--- config.mk ---
export PLATFORM = ihp-sg13g2
export DESIGN_NAME = mem_port_arbiter
export DESIGN_NICKNAME = d
export VERILOG_FILES = /design/src/rtl/mem_arb_pkg.sv /design/src/rtl/arb_pick.sv /design/src/rtl/mem_port_arbiter.sv
export SDC_FILE = /design/constraint.sdc
export NUM_CORES = 1
export LEC_CHECK = 0
export BUFFER_PORTS_ARGS = -buffer_cell sg13g2_buf_2
export CAP_MARGIN = 10
export CORE_MARGIN = 18
export CORE_UTILIZATION = 35
export CTS_CLUSTER_SIZE = 6
export DETAILED_ROUTE_END_ITERATION = 8
export GPL_TIMING_DRIVEN = 0
export PLACE_DENSITY = 0.7
export SLEW_MARGIN = 10
export SYNTH_ARGS = -nofsm -noshare
export SYNTH_HDL_FRONTEND = slang
export SYNTH_SLANG_ARGS = --single-unit
--- constraint.sdc ---
create_clock -name clk -period 1.4 [get_ports clk]
set_clock_uncertainty 0.2 [all_clocks]
set_input_delay 0.42 -clock clk [delete_from_list [all_inputs] [get_ports clk]]
set_output_delay 0.42 -clock clk [all_outputs]
set_load 0.05 [all_outputs]
--- src/rtl/mem_arb_pkg.sv ---
// ============================================================================
// mem_arb_pkg : shared types and constants for the memory port arbiter
// Revision    : 1.0 - initial release
// ============================================================================
`default_nettype none

package mem_arb_pkg;

  typedef enum logic [1:0] {
    ST_IDLE = 2'd0,
    ST_BUSY = 2'd1,
    ST_DONE = 2'd2
  } state_e;

  localparam logic [1:0] REQ_FETCH = 2'd0;
  localparam logic [1:0] REQ_DATA  = 2'd1;
  localparam logic [1:0] REQ_DBG   = 2'd2;
  localparam int         NREQ      = 3;

  // Cyclic successor in the order fetch -> data -> dbg -> fetch
  function automatic logic [1:0] rr_next(input logic [1:0] idx);
    return (idx == REQ_DBG) ? REQ_FETCH : idx + 2'd1;
  endfunction

endpackage

`default_nettype wire

--- src/rtl/arb_pick.sv ---
// ============================================================================
// arb_pick : combinational winner selection among the three requesters
// Options  : ARB_RR_EN selects round-robin from ptr, else data > fetch > dbg
// Revision : 1.0 - initial release
// ============================================================================
`default_nettype none

module arb_pick
  import mem_arb_pkg::*;
(
  input  logic [2:0] req,
  input  logic [1:0] ptr,
  output logic [1:0] win,
  output logic       valid
);

`ifdef ARB_RR_EN
  logic [1:0] idx;

  // ptr names the first requester to search from
  always_comb begin
    win   = REQ_FETCH;
    valid = 1'b0;
    idx   = ptr;
    for (int i = 0; i < NREQ; i++) begin
      if (!valid && req[idx]) begin
        win   = idx;
        valid = 1'b1;
      end
      idx = rr_next(idx);
    end
  end
`else
  logic unused_ptr;
  assign unused_ptr = ^ptr;

  always_comb begin
    win   = REQ_FETCH;
    valid = 1'b1;
    if (req[REQ_DATA]) begin
      win = REQ_DATA;
    end else if (req[REQ_FETCH]) begin
      win = REQ_FETCH;
    end else if (req[REQ_DBG]) begin
      win = REQ_DBG;
    end else begin
      valid = 1'b0;
    end
  end
`endif

endmodule

`default_nettype wire

--- src/rtl/mem_port_arbiter.sv ---
// ============================================================================
// mem_port_arbiter : shares one single-port memory between fetch, load/store
//                    and debug, with a watchdog that aborts unacked accesses
// Options          : ARB_RR_EN enables round-robin arbitration
// Revision         : 1.0 - initial release
// ============================================================================
`default_nettype none

module mem_port_arbiter
  import mem_arb_pkg::*;
#(
  parameter int AW      = 8,
  parameter int DW      = 16,
  parameter int TIMEOUT = 15
) (
  input  logic          clk,
  input  logic          rst,
  input  logic          fetch_req,
  input  logic [AW-1:0] fetch_addr,
  output logic          fetch_ack,
  input  logic          data_req,
  input  logic          data_we,
  input  logic [AW-1:0] data_addr,
  input  logic [DW-1:0] data_wdata,
  output logic          data_ack,
  input  logic          dbg_req,
  input  logic          dbg_we,
  input  logic [AW-1:0] dbg_addr,
  input  logic [DW-1:0] dbg_wdata,
  output logic          dbg_ack,
  output logic [DW-1:0] rdata,
  output logic          err,
  output logic          mem_req,
  output logic          mem_we,
  output logic [AW-1:0] mem_addr,
  output logic [DW-1:0] mem_wdata,
  input  logic          mem_ack,
  input  logic [DW-1:0] mem_rdata
);

  localparam int                c_wd_w    = $clog2(TIMEOUT + 1);
  localparam logic [c_wd_w-1:0] c_timeout = c_wd_w'(TIMEOUT);

  state_e              state_q, state_d;
  logic [1:0]          gnt_q, gnt_d;
  logic [AW-1:0]       addr_q, addr_d;
  logic                we_q, we_d;
  logic [DW-1:0]       wdata_q, wdata_d;
  logic [c_wd_w-1:0]   wdog_q, wdog_d;
  logic                err_q, err_d;
  logic [DW-1:0]       rdata_q, rdata_d;

  logic [2:0]          req_vec;
  logic [1:0]          pick_ptr;
  logic [1:0]          pick_win;
  logic                pick_valid;
  logic                busy;
  logic                done;

  assign req_vec = {dbg_req, data_req, fetch_req};

`ifdef ARB_RR_EN
  logic [1:0] ptr_q, ptr_d;
  assign pick_ptr = ptr_q;

  always_comb begin
    ptr_d = ptr_q;
    if (state_q == ST_IDLE && pick_valid) begin
      ptr_d = rr_next(pick_win);
    end
  end

  always_ff @(posedge clk or negedge rst) begin
    if (!rst) begin
      ptr_q <= REQ_FETCH;
    end else begin
      ptr_q <= ptr_d;
    end
  end
`else
  assign pick_ptr = REQ_FETCH;
`endif

  arb_pick u_pick (
    .req   (req_vec),
    .ptr   (pick_ptr),
    .win   (pick_win),
    .valid (pick_valid)
  );

  always_comb begin
    state_d = state_q;
    gnt_d   = gnt_q;
    addr_d  = addr_q;
    we_d    = we_q;
    wdata_d = wdata_q;
    wdog_d  = wdog_q;
    err_d   = err_q;
    rdata_d = rdata_q;
    case (state_q)
      ST_IDLE: begin
        wdog_d  = '0;
        err_d   = 1'b0;
        rdata_d = '0;
        if (pick_valid) begin
          gnt_d   = pick_win;
          state_d = ST_BUSY;
          case (pick_win)
            REQ_DATA: begin
              addr_d  = data_addr;
              we_d    = data_we;
              wdata_d = data_wdata;
            end
            REQ_DBG: begin
              addr_d  = dbg_addr;
              we_d    = dbg_we;
              wdata_d = dbg_wdata;
            end
            default: begin
              addr_d  = fetch_addr;
              we_d    = 1'b0;
              wdata_d = '0;
            end
          endcase
        end
      end
      ST_BUSY: begin
        // A late ack still wins over the watchdog expiring in the same cycle
        if (mem_ack) begin
          rdata_d = we_q ? '0 : mem_rdata;
          state_d = ST_DONE;
        end else if (wdog_q == c_timeout) begin
          err_d   = 1'b1;
          rdata_d = '0;
          state_d = ST_DONE;
        end else begin
          wdog_d = wdog_q + c_wd_w'(1);
        end
      end
      ST_DONE: begin
        state_d = ST_IDLE;
        err_d   = 1'b0;
        rdata_d = '0;
      end
      default: begin
        state_d = ST_IDLE;
        gnt_d   = REQ_FETCH;
        addr_d  = '0;
        we_d    = 1'b0;
        wdata_d = '0;
        wdog_d  = '0;
        err_d   = 1'b0;
        rdata_d = '0;
      end
    endcase
  end

  always_ff @(posedge clk or negedge rst) begin
    if (!rst) begin
      state_q <= ST_IDLE;
      gnt_q   <= REQ_FETCH;
      addr_q  <= '0;
      we_q    <= 1'b0;
      wdata_q <= '0;
      wdog_q  <= '0;
      err_q   <= 1'b0;
      rdata_q <= '0;
    end else begin
      state_q <= state_d;
      gnt_q   <= gnt_d;
      addr_q  <= addr_d;
      we_q    <= we_d;
      wdata_q <= wdata_d;
      wdog_q  <= wdog_d;
      err_q   <= err_d;
      rdata_q <= rdata_d;
    end
  end

  // Outputs decode from state so nothing leaks outside BUSY/DONE
  assign busy      = (state_q == ST_BUSY);
  assign done      = (state_q == ST_DONE);
  assign mem_req   = busy;
  assign mem_we    = busy & we_q;
  assign mem_addr  = busy ? addr_q : '0;
  assign mem_wdata = busy ? wdata_q : '0;
  assign fetch_ack = done && (gnt_q == REQ_FETCH);
  assign data_ack  = done && (gnt_q == REQ_DATA);
  assign dbg_ack   = done && (gnt_q == REQ_DBG);
  assign err       = done & err_q;
  assign rdata     = done ? rdata_q : '0;

endmodule

`default_nettype wire

Yosys cells after proc, flatten, opt, wreduce, memory -nomap -nowiden. Index checks and enable logic that the tools add are counted.

Magnitude comparators: 0. Bitwise operators: 4. $add $sub $neg: 1. Div/mod/pow operators: 0. Shift operators: 0. $mul: 0. Multiplexer cells: 34. Reduce and logical (&&, ||, !) cells: 10. Equality and inequality tests: 12.

Operators by type and width (number): $mux W16 (7); $pmux W16 S2 (2); $pmux W8 S2 (2); $mux W8 (2); $mux W2 (7); $mux W4 (2); $pmux W2 S2 (2); $pmux W4 S2 (1); $mux W1 (7); $eq A2 B1 Y1 const B (3); $eq A2 B2 Y1 const B (3); $ne A2 B2 Y1 const B (3); $reduce_and A2 Y1 (3); $add A4 B1 Y4 const B (1); $eq A4 B4 Y1 const B (1); $logic_not A2 Y1 (2); $pmux W1 S2 (2); $logic_and A1 B1 Y1 (3); $ne A3 B2 Y1 const B (1); $reduce_and A3 Y1 (1); $and A1 B1 Y1 (2); $ne A2 B1 Y1 const B (1); $not A1 Y1 (2); $reduce_or A2 Y1 (1).

RAM bits: 0. Word-level logic and storage cells: 69. Memories kept: 0. Bits in latches: 0. ROM bits: 0. Output and inout port bits: 46. Register bits after elaboration: 50. Bits of input ports: 80.

Logic depth before layout (Yosys ltp). Gate-level depths: netlist of the first run.

Depth in word-level cells: 7. Depth in mapped cells: 6. Mapped depth without buffers: 5.

Modules after synthesis. From an unflattened synthesis of the first run, not the netlist that was laid out.

Cells, all modules: 286. Area total of the unflattened synthesis: 4826.6 µm².

Modules (own cells, without submodules): mem_port_arbiter (cells each 282, area each 4790.3 µm², seq. area each 2449.4 µm², instances 1); arb_pick (cells each 4, area each 36.3 µm², seq. area each 0.0 µm², instances 1).

Worst setup path before layout of the first run. Ideal clock, no wire load.

Path kind: reg2out. Start point: register state_q[1]. End point: output mem_addr[4]. Path slack: -0.236 ns. Buffers on the path: 3. Arrival: 1.016 ns. Cell stages (with the launch flop): 6. Cells stage by stage: dfrbpq_1 -> nand2b_1 -> buf_1 -> buf_1 -> buf_1 -> nor2_1.

Cells in the longest elaborated chain, start to end: 2.

Ends and longest elaborated chain: start, declared (line mem_port_arbiter.sv:44) `state_e state_q, state_d;`; start signal, assigned (line mem_port_arbiter.sv:169) `state_q <= state_d;`; $eq A2 B1 Y1 (line mem_port_arbiter.sv:181) `assign busy = (state_q == ST_BUSY);`; $mux W8 (line mem_port_arbiter.sv:185) `assign mem_addr = busy ? addr_q : '0;`; end, declared (line mem_port_arbiter.sv:35) `output logic [AW-1:0] mem_addr,`.

No other way between the ends.

Final worst setup path of the first run.
Start point: register state_q[1]. End point: output mem_wdata[7].

Cells in the longest elaborated chain, start to end: 2.

Ends and longest elaborated chain: $eq A2 B1 Y1 (line mem_port_arbiter.sv:181); $mux W16 (line mem_port_arbiter.sv:186) `assign mem_wdata = busy ? wdata_q : '0;`; end, declared (line mem_port_arbiter.sv:36) `output logic [DW-1:0] mem_wdata,`.

No other way between the ends.

==> results of run 1 <==
## cells in the mapped netlist (all sizes together)
| cell | count |
|---|---|
| dfrbpq | 50 |
| nor2 | 40 |
| a22oi | 39 |
| o21ai | 35 |
| inv | 28 |
| and2 | 25 |
| buf | 17 |
| nand2 | 12 |
| nand2b | 8 |
| a21oi | 7 |
| mux2 | 5 |
| nor3 | 5 |
| nor2b | 4 |
| a21o | 3 |
| or2 | 3 |
| and3 | 1 |
| nand3b | 1 |
| nand4 | 1 |
| nor4 | 1 |
| or3 | 1 |
## metrics by stage
| stage | hold slack (ns) | total power, W | std cells | setup slack [ns] |
|---|---|---|---|---|
| finish | 0.0895 | 0.00640 | 476 | -0.204 |
| global route | 0.105 | 0.00674 | 476 | -0.277 |
| CTS | 0.0914 | 0.00636 | 474 | -0.326 |
| detailed placement | 0.0779 | 0.00484 | 436 | -0.624 |
| global placement | 0.0704 | 0.00471 | 411 | -0.177 |
| floorplan | 0.0606 | 0.00415 | 286 | -0.0526 |
## tightest hold or removal path: stages, from the launching register on
cell and delay, ns:
dfrbpq_1 0.18, nand2_1 0.04, o21ai_1 0.04
## routing by layer
| layer | vias up | routed length [um] |
|---|---|---|
| Metal3 | 58 | 5430 |
| Metal1 | 1385 | - |
| Metal2 | 1154 | 6850 |
| Metal5 | - | 0 |
| Metal4 | 0 | 302 |
## worst paths after layout
kind | startpoint | end
min reg2reg | addr_q[5]$_DFFE_PN0P_ | addr_q[5]$_DFFE_PN0P_
max reg2reg | wdog_q[3]$_DFFE_PN0P_ | rdata_q[15]$_DFFE_PN0P_
min | addr_q[5]$_DFFE_PN0P_ | addr_q[5]$_DFFE_PN0P_
max in group asynchronous | rst | wdata_q[7]$_DFFE_PN0P_
min in group asynchronous | rst | addr_q[7]$_DFFE_PN0P_
max | state_q[1]$_DFFE_PN0P_ | mem_wdata[7]
## final cells by class
class,count,area share [%]
multi-input cells,191,25.9
clock inverters,6,0.440
flip-flops and latches,50,33.1
plain buffers,15,3.84
repair buffers,177,32.7
inverters,28,2.23
clock buffers,9,1.76
## cell families after synthesis
kind of cell	after synthesis	share of synthesized area (%)
buf+inv	45	7.13
flops	50	53.5
simple gates	102	18.9
mux	5	1.98
compound gates	84	18.5
## power by group through the flow
stage | clock [W] | combinational [W] | sequential, W
2_1_floorplan | 0 | 0.00143 | 0.00272
3_3_place_gp | 0 | 0.00196 | 0.00275
3_5_place_dp | 0 | 0.00208 | 0.00276
4_1_cts | 0.000592 | 0.00305 | 0.00272
5_1_grt | 0.000652 | 0.00333 | 0.00276
6_report | 0.000570 | 0.00310 | 0.00272
## sequential cells by signal (all words and copies together), names as in the netlist
| signal | count |
|---|---|
| wdog_q | 4 |
| we_q | 1 |
| state_q | 2 |
| err_q | 1 |
| wdata_q | 16 |
| gnt_q | 2 |
| rdata_q | 16 |
| addr_q | 8 |
## what timing repair did
item | in CTS | in global routing
pin swaps | 12 | 9
setup buffers | 24 | 4
hold buffers | 0 | 0
setup endpoints to repair | 63 | 73
gates resized for setup | 128 | 26
==> flow_summary.yaml, run 1 <==
global_route:
  grt.total_usage_pct: 7.66
  grt_use_metal4_pct: 0
  grt_overflow: 0
  antenna_found_initial: 0
  top_usage_layer: "Metal2"
  use_metal2_pct: 19.4
  use_metal3_pct: 12.1
  grt_pass1_wl_um: 19100
  grt_max_degree: 11
  grt_pass1_vias: 2796
power_and_ir_drop:
  p_sw_share_pct: 31.1
  p_seq_share_pct: 42.6
  power_density_mw_per_mm2: 863
  p_int_w: 0.00441
  irDropWorstVdd_mv: 28.5
  p_comb_share_pct: 48.5
  p_switching_w: 0.00199
  leakage_nw: 418
  clockPowerShare_pct: 8.9
finish:
  layout_commonest_cell: "buf_2"
  area_growth_pct: 61.9
  mostFrequentLayoutCells: "buf_2, buf_8, dfrbpq_1"
  nNetsFinal: 552
  antenna-diode-count: 0
  utilization_pct: 57.5
  multiInputGateArea_mm2: 0.00192
  nFillCells: 693
  ff_latch_area_mm2: 0.00245
  drive_gt1_share_pct: 43.1
  final_cell_area_mm2: 0.00742
sta:
  setup_tns_ns: -8.12
  max_slew_margin_pct: 89.5
  period_minus_slack_ns: 1.60
  drv_fanout: 0
  tightest_slew_ns: 0.263
  finalSetupViolCount: 53
  min_period_over_period_pct: 115
  fmax_mhz: 623
  maxSlewViolCount: 0
  rsz0062_at_grt: "yes"
  hold_viol: 0
  setup_slack_ns: -0.204
worst_setup_path:
  crit_buf_inv: 4
  worst_path_dominant_cell_family: "buffers and inverters"
  crit_path_start_kind: "flip-flop"
  endpoint_kind: "primary output"
  cp.depth: 6
  slowest_delay_ns: 0.19
  required_ns: 0.78
  crit_arrival_ns: 0.98
  critPathKind: "flip-flop to primary output"
  path_cells: "nand2b_2, buf_8, buf_16, buf_16, nor2_2, buf_8"
  crit_fanout: 8
  slowest_stage: "dfrbpq_2"
  reg2reg_depth: 8
  r2r_slack_ns: -0.06
clock_network:
  clk_latency_ns: 0.23
  root_buffer: "buf_4"
  numCtsBuffers: 9
  clk_pin_slew_ns: 0.05
  clk_path_buf_depth: 2
  cts_tree: "built"
  cts.sinks: 50
  cts_max_level: 3
floorplan:
  start_util_pct: 35.5
  design.die.area_mm2: 0.0226
  die_h_um: 150
  die_w_um: 150
  tap_cells: 0
  rows: 30
  core_mm2: 0.0129
  ios: 126
synth:
  syn-num-nets: 366
  ys_top_cells_by_area: "dfrbpq_1, a22oi_1, o21ai_1, nor2_1, and2_1"
  ys_seq_area_share_pct: 53.5
  synth_cell_types: 27
  yosys_warnings: 1
  syn-instance-count: 286
  ys_ff_latch: 50
  syn_area_mm2: 0.00458
  avgSynthCellArea_um2: 16.0
  yosysTopAreaCellShare_pct: 53.5
  synth_top_area_cell: "dfrbpq_1"
hold_path:
  whs_path_depth: 2
  holdCritPathClass: "flip-flop to flip-flop"
place:
  dpl_cell_area_mm2: 0.00601
  place_congestion: 0.583
  io_buffer_count: 125
  dp_hpwl_um: 9940
drt:
  drc: 0
  initialDrtViolationCount: 213
  dr.pass1.iters: 4
  post_drt_via_cell_ratio: 5.46
  via_count: 2597
  detail_route.wl_per_cell_um: 26.4
  ant_nets: 0
  routed_wl_um: 12600
job:
  max_cap_violations: 0
run_status:
  status: "finished, violations left"
  violations: "setup timing"
No activity file was read; power rests on OpenSTA's default activity.
==> run 2: changes to the inputs <==
--- a/config.mk
+++ b/config.mk
@@ -8,11 +8,11 @@
 export BUFFER_PORTS_ARGS = -buffer_cell sg13g2_buf_2
 export CAP_MARGIN = 10
 export CORE_MARGIN = 18
-export CORE_UTILIZATION = 35
+export CORE_UTILIZATION = 30
 export CTS_CLUSTER_SIZE = 6
 export DETAILED_ROUTE_END_ITERATION = 8
 export GPL_TIMING_DRIVEN = 0
-export PLACE_DENSITY = 0.7
+export HOLD_SLACK_MARGIN = 0.15
 export SLEW_MARGIN = 10
 export SYNTH_ARGS = -nofsm -noshare
 export SYNTH_HDL_FRONTEND = slang
==> run 2 against run 1 <==
Effect of this change: the run still ends with setup timing unresolved; sequential cell count did not move; first-iteration DRC count is 45% lower; routed wire length is 10% higher; non-clock buffer count up 47; critical path depth rose by 1; largest cell class unchanged; count of clock-buffer cells in the layout unchanged; register-to-register slack got worse by 0.05 ns; fmax shrank 2.9%; clock power is 3.5% higher.
==> flow_summary.yaml, run 2 (synthesized netlist as in run 1, its figures left out) <==
worst_setup_path:
  required_ns: 0.78
  r2r_start: "state_q[0]$_DFFE_PN0P_"
  path_cells: "nand2b_1, buf_8, buf_16, buf_16, buf_16, nor2_2, buf_8"
  critPathMostFrequentCell: "buf_16"
  worst_path_dominant_cell_family: "buffers and inverters"
  crit_arrival_ns: 1.03
  r2r_slack_ns: -0.11
  crit_fanout: 8
  slowest_delay_ns: 0.20
  endpoint_kind: "primary output"
  reg2reg_depth: 11
  timing.rr.end: "wdata_q[15]$_DFFE_PN0P_"
  critPathKind: "flip-flop to primary output"
  slowest_stage: "dfrbpq_2"
  crit_path_start_kind: "flip-flop"
  crit_buf_inv: 5
finish:
  final_cell_area_mm2: 0.00828
  reg_top3: "rdata_q x16, wdata_q x16, addr_q x8"
  stdcell_count: 523
  nNetsFinal: 599
  multiInputGateArea_mm2: 0.00193
  mostFrequentLayoutCells: "buf_2, buf_8, dlygate4sd3_1"
  area_growth_pct: 80.7
  nFillCells: 829
  ff_latch_area_mm2: 0.00246
  antenna-diode-count: 0
  drive_gt1_share_pct: 40.9
  layout_commonest_cell: "buf_2"
place:
  dpl_cell_area_mm2: 0.00602
  place_congestion: 0.569
  io_buffer_count: 125
  dp_hpwl_um: 10000
  dp.cells: 437
sta:
  maxSlewViolCount: 0
  period_minus_slack_ns: 1.65
  min_period_over_period_pct: 118
  max_slew_margin_pct: 89.4
  tightest_slew_ns: 0.266
  hold_viol: 0
  fmax_mhz: 605
  finalSetupViolCount: 56
  drv_fanout: 0
  setup_slack_ns: -0.253
  rsz0062_at_grt: "yes"
global_route:
  grt.total_usage_pct: 7.22
  grt_max_degree: 9
  grt_pass1_vias: 3042
  grt_pass1_wl_um: 20800
  grt_overflow: 0
  antenna_found_initial: 0
hold_path:
  holdCritPathClass: "flip-flop to flip-flop"
  min_from: "rdata_q[8]$_DFFE_PN0P_"
  whs_path_depth: 2
  holdPathEnd: "rdata_q[8]$_DFFE_PN0P_"
floorplan:
  rows: 32
  start_util_pct: 30.8
  die_w_um: 160
  tap_cells: 0
  design.die.area_mm2: 0.0255
  core_mm2: 0.0149
  ios: 126
  die_h_um: 160
drt:
  routed_wl_um: 13900
  dr.pass1.iters: 4
  initialDrtViolationCount: 117
  ant_nets: 0
  post_drt_via_cell_ratio: 5.22
  drc: 0
  via_count: 2732
  detail_route.wl_per_cell_um: 26.5
clock_network:
  clk_pin_slew_ns: 0.05
  clk_latency_ns: 0.23
  root_buffer: "buf_4"
  cts_tree: "built"
  cts.sinks: 50
  numCtsBuffers: 9
  cts_max_level: 3
  clk_path_buf_depth: 2
power_and_ir_drop:
  p_seq_share_pct: 38.6
  leakage_nw: 497
  p_comb_share_pct: 53.0
  power_w: 0.00702
  p_sw_share_pct: 30.1
  p_int_w: 0.00491
  power_density_mw_per_mm2: 848
  clockPowerShare_pct: 8.4
  p_switching_w: 0.00211
  irDropWorstVdd_mv: 7.18
run_status:
  violations: "setup timing"
  status: "finished, violations left"
job:
  max_cap_violations: 0
## run 2: cell types whose count changed in the layout (fill, tap and decap cells not counted), sizes merged
cell | previous run | this run
dlygate4sd3 | 0 | 49
buf | 201 | 199
## run 2: power by group through the flow
stage	clock (W)	combinational, W	sequential (W)
after floorplan	0	0.00143	0.00272
after global placement	0	0.00196	0.00275
after detailed placement	0	0.00208	0.00276
after CTS	0.000605	0.00360	0.00271
after global routing	0.000672	0.00395	0.00275
final	0.000590	0.00372	0.00271
## run 2: how the worst max path moves through the flow
stage,from,endpoint,slack [ns],depth (start not counted)
after floorplan,state_q[0]$_DFFE_PN0P_,data_ack,-0.05,2
after global placement,fetch_req,wdata_q[1]$_DFFE_PN0P_,-0.19,6
after detailed placement,state_q[1]$_DFFE_PN0P_,mem_addr[6],-0.62,8
after CTS,state_q[1]$_DFFE_PN0P_,mem_wdata[6],-0.34,8
after global routing,state_q[1]$_DFFE_PN0P_,mem_wdata[6],-0.34,7
final,state_q[1]$_DFFE_PN0P_,mem_addr[4],-0.25,7
## run 2: repair_timing
item | 4_1_cts | 5_1_grt
setup endpoints to repair | 71 | 77
endpoints found under the hold margin | 44 | 5
gates resized for setup | 123 | 46
hold buffers | 45 | 5
pin swaps | 8 | 14
setup buffers | 21 | 4
## run 2: per-stage QoR
stage / utilization, % / hold WS (ns) / setup WS (ns) / TNS (ns)
2_1_floorplan: - / 0.0606 / -0.0526 / -0.105
3_3_place_gp: 39.2 / 0.0697 / -0.188 / -12.10
3_5_place_dp: 40.5 / 0.0772 / -0.620 / -24.24
4_1_cts: 53.4 / 0.150 / -0.342 / -13.11
5_1_grt: 55.7 / 0.153 / -0.343 / -16.48
6_report: 55.7 / 0.141 / -0.253 / -10.88
## run 2: per-layer routing
layer | wire length, um | up-vias | share of wire (%) | GRT usage [%]
Metal3 | 5810 | 31 | 42 | 11.2
Metal5 | 0 | - | 0 | 0
Metal2 | 7950 | 1216 | 57 | 18.5
Metal4 | 107 | 0 | 0.77 | 0
Metal1 | - | 1485 | - | -
## run 2: layout make-up
| class | count | share of cell area, % |
|---|---|---|
| Timing Repair Buffer | 223 | 39.3 |
| Buffer | 16 | 3.66 |
| Sequential cell | 50 | 29.7 |
| Inverter | 28 | 1.99 |
| Clock buffer | 9 | 1.58 |
| Clock inverter | 6 | 0.394 |
| Multi-Input combinational cell | 191 | 23.4 |
## run 2: worst register-to-register path, stage delays in order (launching register included)
cell,delay (ns)
dfrbpq_2,0.19
buf_1,0.11
buf_8,0.10
or2_1,0.11
buf_4,0.09
nor3_2,0.14
buf_1,0.10
buf_1,0.07
buf_1,0.07
buf_1,0.09
a22oi_1,0.08
o21ai_1,0.04
==> run 3: changes to the inputs <==
--- a/config.mk
+++ b/config.mk
@@ -7,7 +7,7 @@
 export LEC_CHECK = 0
 export BUFFER_PORTS_ARGS = -buffer_cell sg13g2_buf_2
 export CAP_MARGIN = 10
-export CORE_MARGIN = 18
+export CORE_MARGIN = 20
 export CORE_UTILIZATION = 30
 export CTS_CLUSTER_SIZE = 6
 export DETAILED_ROUTE_END_ITERATION = 8
==> run 3 against run 2 <==
Effect of this change: the flow still finishes with violations (setup timing); fmax decreased by 0.58%; count of clock-buffer cells in the layout unchanged; via count increased by 0.15%; global-route usage increased by 0.088 points; first-iteration DRC count decreased by 4.3%; cell area decreased by 2.3%; sequential cell count unchanged; sequential power about the same; critical path depth decreased by 1; routed wire length increased by 2.7%; hold slack got worse by 0.0029 ns; setup slack got worse by 0.0097 ns; highest routed layer unchanged.
==> flow_summary.yaml, run 3 (synthesized netlist as in run 1, its figures left out) <==
drt:
  dr.pass1.iters: 4
  initialDrtViolationCount: 112
  drc: 0
  routed_wl_um: 14200
  metal3_wirelength_um: 6180
  drt-metal2-wl_um: 7700
  wl_metal4_um: 366
  routed.top_layer: "Metal4"
  ant_nets: 0
  detail_route.wl_per_cell_um: 28.1
  post_drt_via_cell_ratio: 5.40
  via_count: 2736
clock_network:
  cts_max_level: 3
  clk_pin_slew_ns: 0.05
  numCtsBuffers: 9
  clk_latency_ns: 0.23
  clk_path_buf_depth: 2
  root_buffer: "buf_4"
  cts_tree: "built"
  cts.sinks: 50
floorplan:
  start_util_pct: 31.7
  die_w_um: 164
  ios: 126
  tap_cells: 0
  design.die.area_mm2: 0.0268
  core_mm2: 0.0145
  die_h_um: 164
  rows: 31
worst_setup_path:
  worst_path_dominant_cell_family: "buffers and inverters"
  crit_arrival_ns: 1.04
  slowest_stage: "dfrbpq_2"
  r2r_start: "state_q[1]$_DFFE_PN0P_"
  endpoint_kind: "primary output"
  timing.rr.end: "wdata_q[2]$_DFFE_PN0P_"
  required_ns: 0.78
  r2r_slack_ns: 0.02
  reg2reg_depth: 9
  path_cells: "buf_2, nor2b_2, buf_2, buf_8, and3_1, buf_8"
  slowest_delay_ns: 0.19
  crit_buf_inv: 4
  crit_path_start_kind: "flip-flop"
  critPathKind: "flip-flop to primary output"
  crit_fanout: 8
finish:
  antenna-diode-count: 0
  nNetsFinal: 583
  utilization_pct: 55.9
  reg_top3: "rdata_q x16, wdata_q x16, addr_q x8"
  area_growth_pct: 76.5
  layout_commonest_cell: "buf_2"
  drive_gt1_share_pct: 41.6
  nFillCells: 786
  mostFrequentLayoutCells: "buf_2, buf_8, dfrbpq_1"
place:
  io_buffer_count: 125
  dp_hpwl_um: 10300
  place_congestion: 0.579
sta:
  tightest_slew_ns: 0.241
  drv_fanout: 0
  hold_viol: 0
  period_minus_slack_ns: 1.66
  setup_slack_ns: -0.263
  maxSlewViolCount: 0
  rsz0062_at_grt: "yes"
  finalSetupViolCount: 46
  max_slew_margin_pct: 90.4
  fmax_mhz: 601
  min_period_over_period_pct: 119
  setup_tns_ns: -10.07
power_and_ir_drop:
  power_density_mw_per_mm2: 855
  p_int_w: 0.00482
  power_w: 0.00691
  p_seq_share_pct: 39.3
  p_sw_share_pct: 30.2
  irDropWorstVdd_mv: 11.4
  clockPowerShare_pct: 8.4
  p_comb_share_pct: 52.3
  p_switching_w: 0.00209
  leakage_nw: 486
hold_path:
  whs_path_depth: 2
  min_from: "wdog_q[3]$_DFFE_PN0P_"
  holdPathEnd: "wdog_q[3]$_DFFE_PN0P_"
  holdCritPathClass: "flip-flop to flip-flop"
global_route:
  grt_pass1_wl_um: 21700
  grt_max_degree: 9
  grt_pass1_vias: 3028
  grt.total_usage_pct: 7.31
  antenna_found_initial: 0
  grt_overflow: 0
run_status:
  status: "finished, violations left"
  violations: "setup timing"
job:
  max_cap_violations: 0
## run 3: cell type report
type,count,area [um2],area share (%)
multi-input cells,191,1930,23.8
flip-flops and latches,50,2450,30.4
plain buffers,16,318,3.93
clock inverters,6,32.7,0.404
repair buffers,207,3040,37.6
inverters,28,181,2.24
clock buffers,9,131,1.62
## run 3: worst max-delay path by stage
stage	endpoint	slack, ns	startpoint	cells past startpoint
global route	dbg_ack	-0.33	state_q[1]$_DFFE_PN0P_	6
CTS	mem_addr[4]	-0.33	state_q[1]$_DFFE_PN0P_	8
detailed placement	mem_addr[4]	-0.59	state_q[1]$_DFFE_PN0P_	8
floorplan	data_ack	-0.05	state_q[0]$_DFFE_PN0P_	2
global placement	wdata_q[2]$_DFFE_PN0P_	-0.20	fetch_req	6
finish	dbg_ack	-0.26	state_q[1]$_DFFE_PN0P_	6
## run 3: power groups by stage
stage	sequential [W]	clock (W)	combinational, W
CTS	0.00271	0.000599	0.00370
finish	0.00272	0.000580	0.00362
floorplan	0.00272	0	0.00143
detailed placement	0.00276	0	0.00209
global placement	0.00275	0	0.00197
global route	0.00274	0.000654	0.00385
## run 3: timing repair
item                                    CTS  global route
endpoints found under the setup margin   70            80
endpoints found under the hold margin    42             1
resized for setup                       146            22
setup buffers                            18             1
hold buffers                             42             1
pin swaps                                15            11
## run 3: worst reg2reg max path, stage delays in order (launching register included)
cell and delay [ns]:
dfrbpq_2 0.19, buf_2 0.08, buf_8 0.08, or2_1 0.10, buf_4 0.08, nor3_2 0.12
buf_8 0.12, buf_2 0.12, a22oi_1 0.10, o21ai_1 0.05
## run 3: per-layer routing
layer | GRT usage, % | vias up
Metal5 | 0 | -
Metal2 | 18.9 | 1236
Metal4 | 0.0856 | 0
Metal3 | 11.1 | 45
Metal1 | - | 1455
## run 3: metrics by stage
| step | area, um2 | std cells | hold WS, ns | worst slack (ns) |
|---|---|---|---|---|
| after CTS | 8080 | 509 | 0.150 | -0.329 |
| final | 8080 | 507 | 0.138 | -0.263 |
| after detailed placement | 6010 | 436 | 0.0726 | -0.593 |
| after floorplan | 4700 | 286 | 0.0606 | -0.0526 |
| after global placement | 5830 | 411 | 0.0717 | -0.203 |
| after global routing | 8080 | 507 | 0.151 | -0.328 |
